**src/rtl/fpu_issue_ctrl.sv**
```systemverilog
// fpu_issue_ctrl: buffers FP operation requests in a small FIFO, issues them one
// at a time to a fixed-latency double-precision FPU and returns an in-order
// writeback with its own valid/ready handshake. Illegal opcodes and FPU faults
// come back as writebacks flagged wb_illegal with zero data.
module fpu_issue_ctrl #(
    parameter int FPU_LAT = 1,
    parameter int TAG_W   = 5,
    parameter int DEPTH   = 2
) (
    input  logic             clk,
    input  logic             rst,
    input  logic             req_valid,
    output logic             req_ready,
    input  logic [63:0]      req_rs1,
    input  logic [63:0]      req_rs2,
    input  logic [2:0]       req_funct3,
    input  logic [TAG_W-1:0] req_rd,
    output logic [63:0]      fpu_rs1,
    output logic [63:0]      fpu_rs2,
    output logic [2:0]       fpu_funct3,
    input  logic [63:0]      fpu_result,
    input  logic             fpu_valid,
    output logic             wb_valid,
    input  logic             wb_ready,
    output logic [63:0]      wb_data,
    output logic [TAG_W-1:0] wb_rd,
    output logic             wb_illegal,
    output logic             busy
);

    localparam int PTR_W = $clog2(DEPTH);
    localparam int CNT_W = PTR_W + 1;
    localparam int LAT_W = 4;

    typedef enum logic [1:0] {IDLE, EXEC, RESP} state_t;

    typedef struct packed {
        logic [63:0]      rs1;
        logic [63:0]      rs2;
        logic [2:0]       funct3;
        logic [TAG_W-1:0] rd;
    } entry_t;

    entry_t           mem [DEPTH];
    logic [PTR_W-1:0] wr_ptr;
    logic [PTR_W-1:0] rd_ptr;
    logic [CNT_W-1:0] count;
    state_t           state;
    logic [LAT_W-1:0] lat_cnt;
    logic             full;
    logic             empty;
    logic             push;
    logic             pop;
    entry_t           head;

    // A full FIFO refuses pushes even when it is popping in the same cycle,
    // so req_ready never depends on the FSM.
    assign full      = (count == CNT_W'(DEPTH));
    assign empty     = (count == '0);
    assign req_ready = !full;
    assign push      = req_valid && !full;
    assign pop       = (state == IDLE) && !empty;
    assign head      = mem[rd_ptr];
    assign busy      = (state != IDLE) || !empty;

    // FIFO storage; contents need no reset because the pointers define validity.
    always_ff @(posedge clk) begin
        if (push) begin
            mem[wr_ptr] <= '{rs1: req_rs1, rs2: req_rs2, funct3: req_funct3, rd: req_rd};
        end
    end

    // FIFO pointers and occupancy; power-of-two depth lets the pointers wrap naturally.
    always_ff @(posedge clk) begin
        if (rst) begin
            wr_ptr <= '0;
            rd_ptr <= '0;
            count  <= '0;
        end else begin
            if (push) begin
                wr_ptr <= wr_ptr + 1'b1;
            end
            if (pop) begin
                rd_ptr <= rd_ptr + 1'b1;
            end
            count <= count + CNT_W'(push) - CNT_W'(pop);
        end
    end

    // Issue/writeback FSM with registered FPU operands and writeback outputs.
    always_ff @(posedge clk) begin
        if (rst) begin
            state      <= IDLE;
            lat_cnt    <= '0;
            fpu_rs1    <= '0;
            fpu_rs2    <= '0;
            fpu_funct3 <= '0;
            wb_valid   <= 1'b0;
            wb_data    <= '0;
            wb_rd      <= '0;
            wb_illegal <= 1'b0;
        end else begin
            case (state)
                IDLE: begin
                    if (!empty) begin
                        wb_rd <= head.rd;
                        if (head.funct3[2]) begin
                            wb_illegal <= 1'b1;
                            wb_data    <= '0;
                            wb_valid   <= 1'b1;
                            state      <= RESP;
                        end else begin
                            fpu_rs1    <= head.rs1;
                            fpu_rs2    <= head.rs2;
                            fpu_funct3 <= head.funct3;
                            lat_cnt    <= '0;
                            state      <= EXEC;
                        end
                    end
                end
                EXEC: begin
                    if (lat_cnt == LAT_W'(FPU_LAT - 1)) begin
                        if (fpu_valid) begin
                            wb_data    <= fpu_result;
                            wb_illegal <= 1'b0;
                        end else begin
                            wb_data    <= '0;
                            wb_illegal <= 1'b1;
                        end
                        wb_valid <= 1'b1;
                        state    <= RESP;
                    end else begin
                        lat_cnt <= lat_cnt + 1'b1;
                    end
                end
                RESP: begin
                    if (wb_ready) begin
                        wb_valid <= 1'b0;
                        state    <= IDLE;
                    end
                end
                default: begin
                    state <= IDLE;
                end
            endcase
        end
    end

endmodule

```
**config.mk**
```make
export PLATFORM = asap7
export DESIGN_NAME = fpu_issue_ctrl
export DESIGN_NICKNAME = d
export VERILOG_FILES = /design/src/rtl/fpu_issue_ctrl.sv
export SDC_FILE = /design/constraint.sdc
export NUM_CORES = 1
export LEC_CHECK = 0
export ABC_AREA = 1
export BUFFER_PORTS_ARGS = -buffer_cell BUFx2_ASAP7_75t_R
export CORE_AREA = 0.8 0.8 25.4 25.6
export CORNER = TC
export CTS_BUF_LIST = BUFx8_ASAP7_75t_R BUFx16f_ASAP7_75t_R
export CTS_CLUSTER_SIZE = 24
export DETAILED_ROUTE_END_ITERATION = 8
export DIE_AREA = 0 0 26.2 26.4
export GPL_TIMING_DRIVEN = 0
export PLACE_DENSITY = 0.78
export SLEW_MARGIN = 10
export SYNTH_ARGS = -nofsm -noshare
export SYNTH_HDL_FRONTEND = slang
export SYNTH_SLANG_ARGS = --single-unit
```
**constraint.sdc**
```tcl
# times in ps, capacitances in fF
create_clock -name clk -period 260 [get_ports clk]
set_clock_uncertainty 15 [all_clocks]
set_input_delay 13 -clock clk [delete_from_list [all_inputs] [get_ports clk]]
set_output_delay 13 -clock clk [all_outputs]
set_load 2 [all_outputs]
```
# Yosys cells after proc, flatten, opt, wreduce, memory -nomap -nowiden
# Memories as Yosys holds them, arrays and structs flattened. A register that Yosys moved wholly into a read port is not among the register bits.
# Cells that the tools add are included.
# Widths: inputs -> output; s select.
word_totals:
  latchBits: 0
  word_cells: 72
  ram_bits: 272
  romBits: 0
  inputBits: 205
  n_memories: 1
  output_inout_bits: 204
  ff_bits: 211
classes:
  n_reduce_logical: 17
  add_sub_neg: 5
  n_mux: 26
  shifts: 0
  n_lt_le_gt_ge: 0
  mul: 0
  n_bitwise: 2
  div_mod_pow: 0
  eq_ne: 9
memory_table:
  columns: ["name", "words", "width", "read_ports", "rd_clocked_by_memory_dff", "write_ports", "line_no", "rtl"]
  rows:
  - ["mem", 2, 136, 1, 1, 1, "44", "entry_t mem [DEPTH];"]
op_table:
  columns: ["cell", "count"]
  rows:
  - ["$mux 64", 4]
  - ["$pmux 64 s2", 1]
  - ["$mux 4", 3]
  - ["$ne 2x2->1 const B", 6]
  - ["$mux 1", 10]
  - ["$mux 2", 4]
  - ["$pmux 4 s2", 1]
  - ["$reduce_and 4->1", 2]
  - ["$pmux 2 s3", 1]
  - ["$reduce_and 3->1", 2]
  - ["$reduce_and 5->1", 1]
  - ["$add 4x1->4 const B", 1]
  - ["$eq 2x2->1 const B", 2]
  - ["$logic_not 2->1", 2]
  - ["$logic_not 4->1", 1]
  - ["$reduce_bool 2->1", 2]
  - ["$pmux 1 s3", 1]
  - ["$reduce_bool 3->1", 1]
  - ["$add 1x1->1 const B", 2]
  - ["$add 2x1->2", 1]
  - ["$eq 2x1->1 const B", 1]
  - ["$logic_and 1x1->1", 2]
  - ["$logic_not 1->1", 2]
  - ["$not 1->1", 2]
  - ["other kinds (4)", 4]

# Longest topological paths before layout
logic_depth:
  depth_word: 5
  ltp_mapped: 9
  mapped_depth_nobuf: 6

# Least setup slack after synthesis
# No wires, ideal clock.
synth_timing:
  path_type: "register -> register"
  start: "reg state[1]"
  end: "reg fpu_rs2[33]"
  setup_time_ps: 20.6
  arrival_time_ps: 237.5
  stages_incl_launch_ff: 8
  slack_ps: -13.0
  synth_period_minus_slack_ps: 273.0
  required_ps: 224.4
  n_path_buf: 3
  cell_sequence: "DFFHQNx1 > NAND2x2 > NOR2x2 > AND2x2 > BUFx4f > BUFx12f > BUFx12f > AOI21x1"
synth_between:
  elab_chain_cells: 2
synth_lines:
  columns: ["element", "line_no", "rtl"]
  rows:
  - ["start: declaration", "48", "state_t state;"]
  - ["start signal: assignment", "93", "state <= IDLE;"]
  - ["start signal: assignment", "111", "state <= RESP;"]
  - ["start signal: assignment", "117", "state <= EXEC;"]
  - ["$logic_not 2->1", "103", "case (state)"]
  - ["$reduce_and 3->1 (no source line)", null, null]
  - ["end signal: assignment", "114", "fpu_rs2 <= head.rs2;"]
  - ["end: declaration", "19", "output logic [63:0] fpu_rs2,"]
# No other way between the ends.
# A chain may end at the register's enable or synchronous reset.

# Worst setup path in the final report
layout_timing:
  start: "reg count[1]"
  end: "mem mem[1][36] (netlist bit)"
layout_between:
  elab_chain_cells: 5
layout_lines:
  columns: ["element", "line_no", "rtl"]
  rows:
  - ["start: declaration", "47", "logic [CNT_W-1:0] count;"]
  - ["start signal: assignment", "86", "count <= count + CNT_W'(push) - CNT_W'(pop);"]
  - ["$eq 2x2->1", "58", "assign full = (count == CNT_W'(DEPTH));"]
  - ["$logic_not 1->1", "61", "assign push = req_valid && !full;"]
  - ["$logic_and 1x1->1", "61", null]
  - ["$mux 1", "68", "if (push) begin"]
  - ["$mux 1 (implied by the code)", "69", "mem[wr_ptr] <= '{rs1: req_rs1, rs2: req_rs2, funct3: req_funct3, rd: req_rd};"]
  - ["end: declaration", "44", null]
# No other way between the ends.

==> results.yml <==
clock_tree:
  cts-root-buf: "BUFx8"
  cts_made_buffers: 26
  clk_latency_ps: 100
  cts.clk_slew.worst_paths_ps: 23
  cts_tree: "done"
  cts.sinks: 484
  cts_buffer_depth: 3
  htree_levels: 1
die:
  rows: 91
  coreArea_um2: 603.7
  initial_utilization: 0.5152
  io_pins: 409
  die_area_um2: 691.7
  die_w_um: 26.20
  die_height_um: 26.40
synthesis:
  ys_warn_count: 1
  synth-seq-cells: 484
  avgSynthCellArea_um2: 0.1348
  ys_seq_area_frac: 0.4538
  synth_area_um2: 311.0
  synth_cells: 2308
  synth.distinct_cells: 27
  synth_fp_nets: 2513
detailed_routing:
  top_layer_used: "M7"
  viasPerCell: 7.049
  avgRoutedWirePerCell_um: 2.510
  drtIter0Drc: 468
  drc: 0
  routed_wl_um: 10110
  m4_length_um: 1232
  routed-wl-m3_um: 5279
  via_count: 28401
  ant_nets: 0
  m2_length_um: 3090
  firstDrtPassIters: 4
timing:
  fin_crit_ps: 294.0
  setup_violations: 477
  max_freq_ghz: 3.401
  hold_slack_ps: -0.05908
  maxSlewViolCount: 0
  tightestPinTransition_ps: 72.31
  slew_headroom: 0.7740
  rsz0062_at_grt: "true"
  hold_viol_final: 2
  fin_crit_sh: 1.131
  timing.final.ws_setup_ps: -34.05
power:
  power_leakage_nw: 464.8
  ir_drop_v: 0.007134
  powerDensity_mw_per_mm2: 14260
setup_path:
  cp_max_fo: 8
  end_kind: "flip-flop"
  required_ps: 328
  crit_arrival_ps: 362
  start_kind: "flip-flop"
  critPathKind: "flip-flop to flip-flop"
place:
  placed_cell_area_um2: 346.0
  dp_hpwl_um: 5238
  preCtsSetupSlack_ps: -42.50
  io_buffers: 405
  gp_congestion: 0.5739
cells_and_area:
  fill_cells: 2148
  seqCellArea_um2: 141.1
  antenna_cells: 0
  post-route-util: 0.7612
  multi_input_area_um2: 142.4
  final_nets: 4033
  mostFrequentLayoutCells: "1438 x BUFx2, 483 x DFFHQNx1, 402 x AO21x1"
  design_area_um2: 459.5
  drive_above_1_share: 0.5404
  area_growth_pct: 47.75
  final_common_cell: "BUFx2"
grt:
  grt_use_total: 0.1428
  grt_pass1_vias: 24344
  overflow: 0
  grt_max_degree: 25
  grt_pass1_wl_um: 12710
run_status:
  violations: "hold timing, setup timing"
  status: "complete, but fails checks"
worst_hold_path:
  hp-class: "input pin to flip-flop"
flow_run:
  maxCapViolCount: 0
-- per-layer routing --
layer | track usage | vias up
M6 | 0 | 2
M3 | 0.3105 | 2433
M1 | - | 10534
M2 | 0.3082 | 14951
M7 | 0 | -
M5 | 0.03525 | 10
M4 | 0.03759 | 471
-- per-stage QoR --
step,cells,setup TNS (ps),total power [W]
2_1_floorplan,2308,-646.2,0.004177
3_5_place_dp,2895,-9140,0.004479
4_1_cts,3597,-4397,0.006243
6_report,4029,-9232,0.006553
3_3_place_gp,2895,-8341,0.004461
5_1_grt,4029,-13053,0.006682
-- final cells by class --
cell class                      instances  area share
Buffer                                185     0.06622
Clock buffer                           30     0.01904
Clock inverter                         17    0.002633
Inverter                              226     0.02208
Multi-Input combinational cell       1410      0.3100
Sequential cell                       484      0.3072
Tap cell                              182     0.01155
Tie cell                                1  0.00009518
Timing Repair Buffer                 1494      0.2612
-- state kept, by name, summed over array words and instances (netlist names), named ones only --
| name | cells |
|---|---|
| fpu_funct3 | 2 |
| wb_data | 64 |
| wr_ptr | 1 |
| count | 2 |
| fpu_rs1 | 64 |
| state | 2 |
| rd_ptr | 1 |
| wb_rd | 5 |
| fpu_rs2 | 64 |
| wb_illegal | 1 |
| lat_cnt | 4 |
| mem | 272 |
| wb_valid | 1 |
-- Yosys cell counts (all sizes together) --
cell | count | share of area
DFFHQN | 484 | 0.45
OR2 | 130 | 0.037
NAND2 | 18 | 0.0058
OAI21 | 69 | 0.026
NAND3 | 69 | 0.036
NOR2 | 287 | 0.081
AND2 | 6 | 0.0019
AO21 | 412 | 0.12
XOR2 | 1 | 0.00052
AOI211 | 1 | 0.00056
BUF | 187 | 0.066
AND3 | 66 | 0.019
INV | 226 | 0.032
AOI21 | 204 | 0.077
TIELO | 1 | 0.00014
OA21 | 143 | 0.047
OR3 | 4 | 0.0011
-- final timing paths --
path,slack (ps),depth (start not counted),start,to
setup reg to reg,-34,10,count[1],mem[1][36]
hold / removal,-0.06,7,req_rs2[19],mem[0][27]
setup / recovery,-34,10,count[1],mem[1][36]
hold reg to reg,42,1,wb_valid,wb_valid
-- critical path, cell delays in order, from the launching register on --
cell and delay [ps]:
DFFHQNx1 55, BUFx3 24, INVx3 9, NAND2x2 11, NAND2x2 18, BUFx6f 21, NOR2x2 21, BUFx12f 30
BUFx12f 27, NOR2x1 12, AO21x1 19
-- report_power, final --
group | total (W) | internal [W] | switching (W)
Clock | 0.00153 | 0.000735 | 0.000791
Sequential | 0.00297 | 0.00273 | 0.000246
Combinational | 0.00205 | 0.00115 | 0.000904
-- cell families after synthesis --
logic type,after synthesis,synth area share
AOI/OAI and AO/OA,829,0.2662
xor gates and xnor gates,1,0.0005157
buffers and inverters,413,0.09835
DFF,484,0.4538
other,1,0.0001406
and+or+nand+nor,580,0.1810
-- repair_timing --
action | in CTS | in global routing
hold endpoints to repair | 381 | 159
setup endpoints to repair | 479 | 481
pin swaps | 18 | 80
resized for setup | 206 | 232
cloned | 31 | 31
setup buffers | 26 | 30
hold buffers | 600 | 377
(Power assumes the default switching activity.)
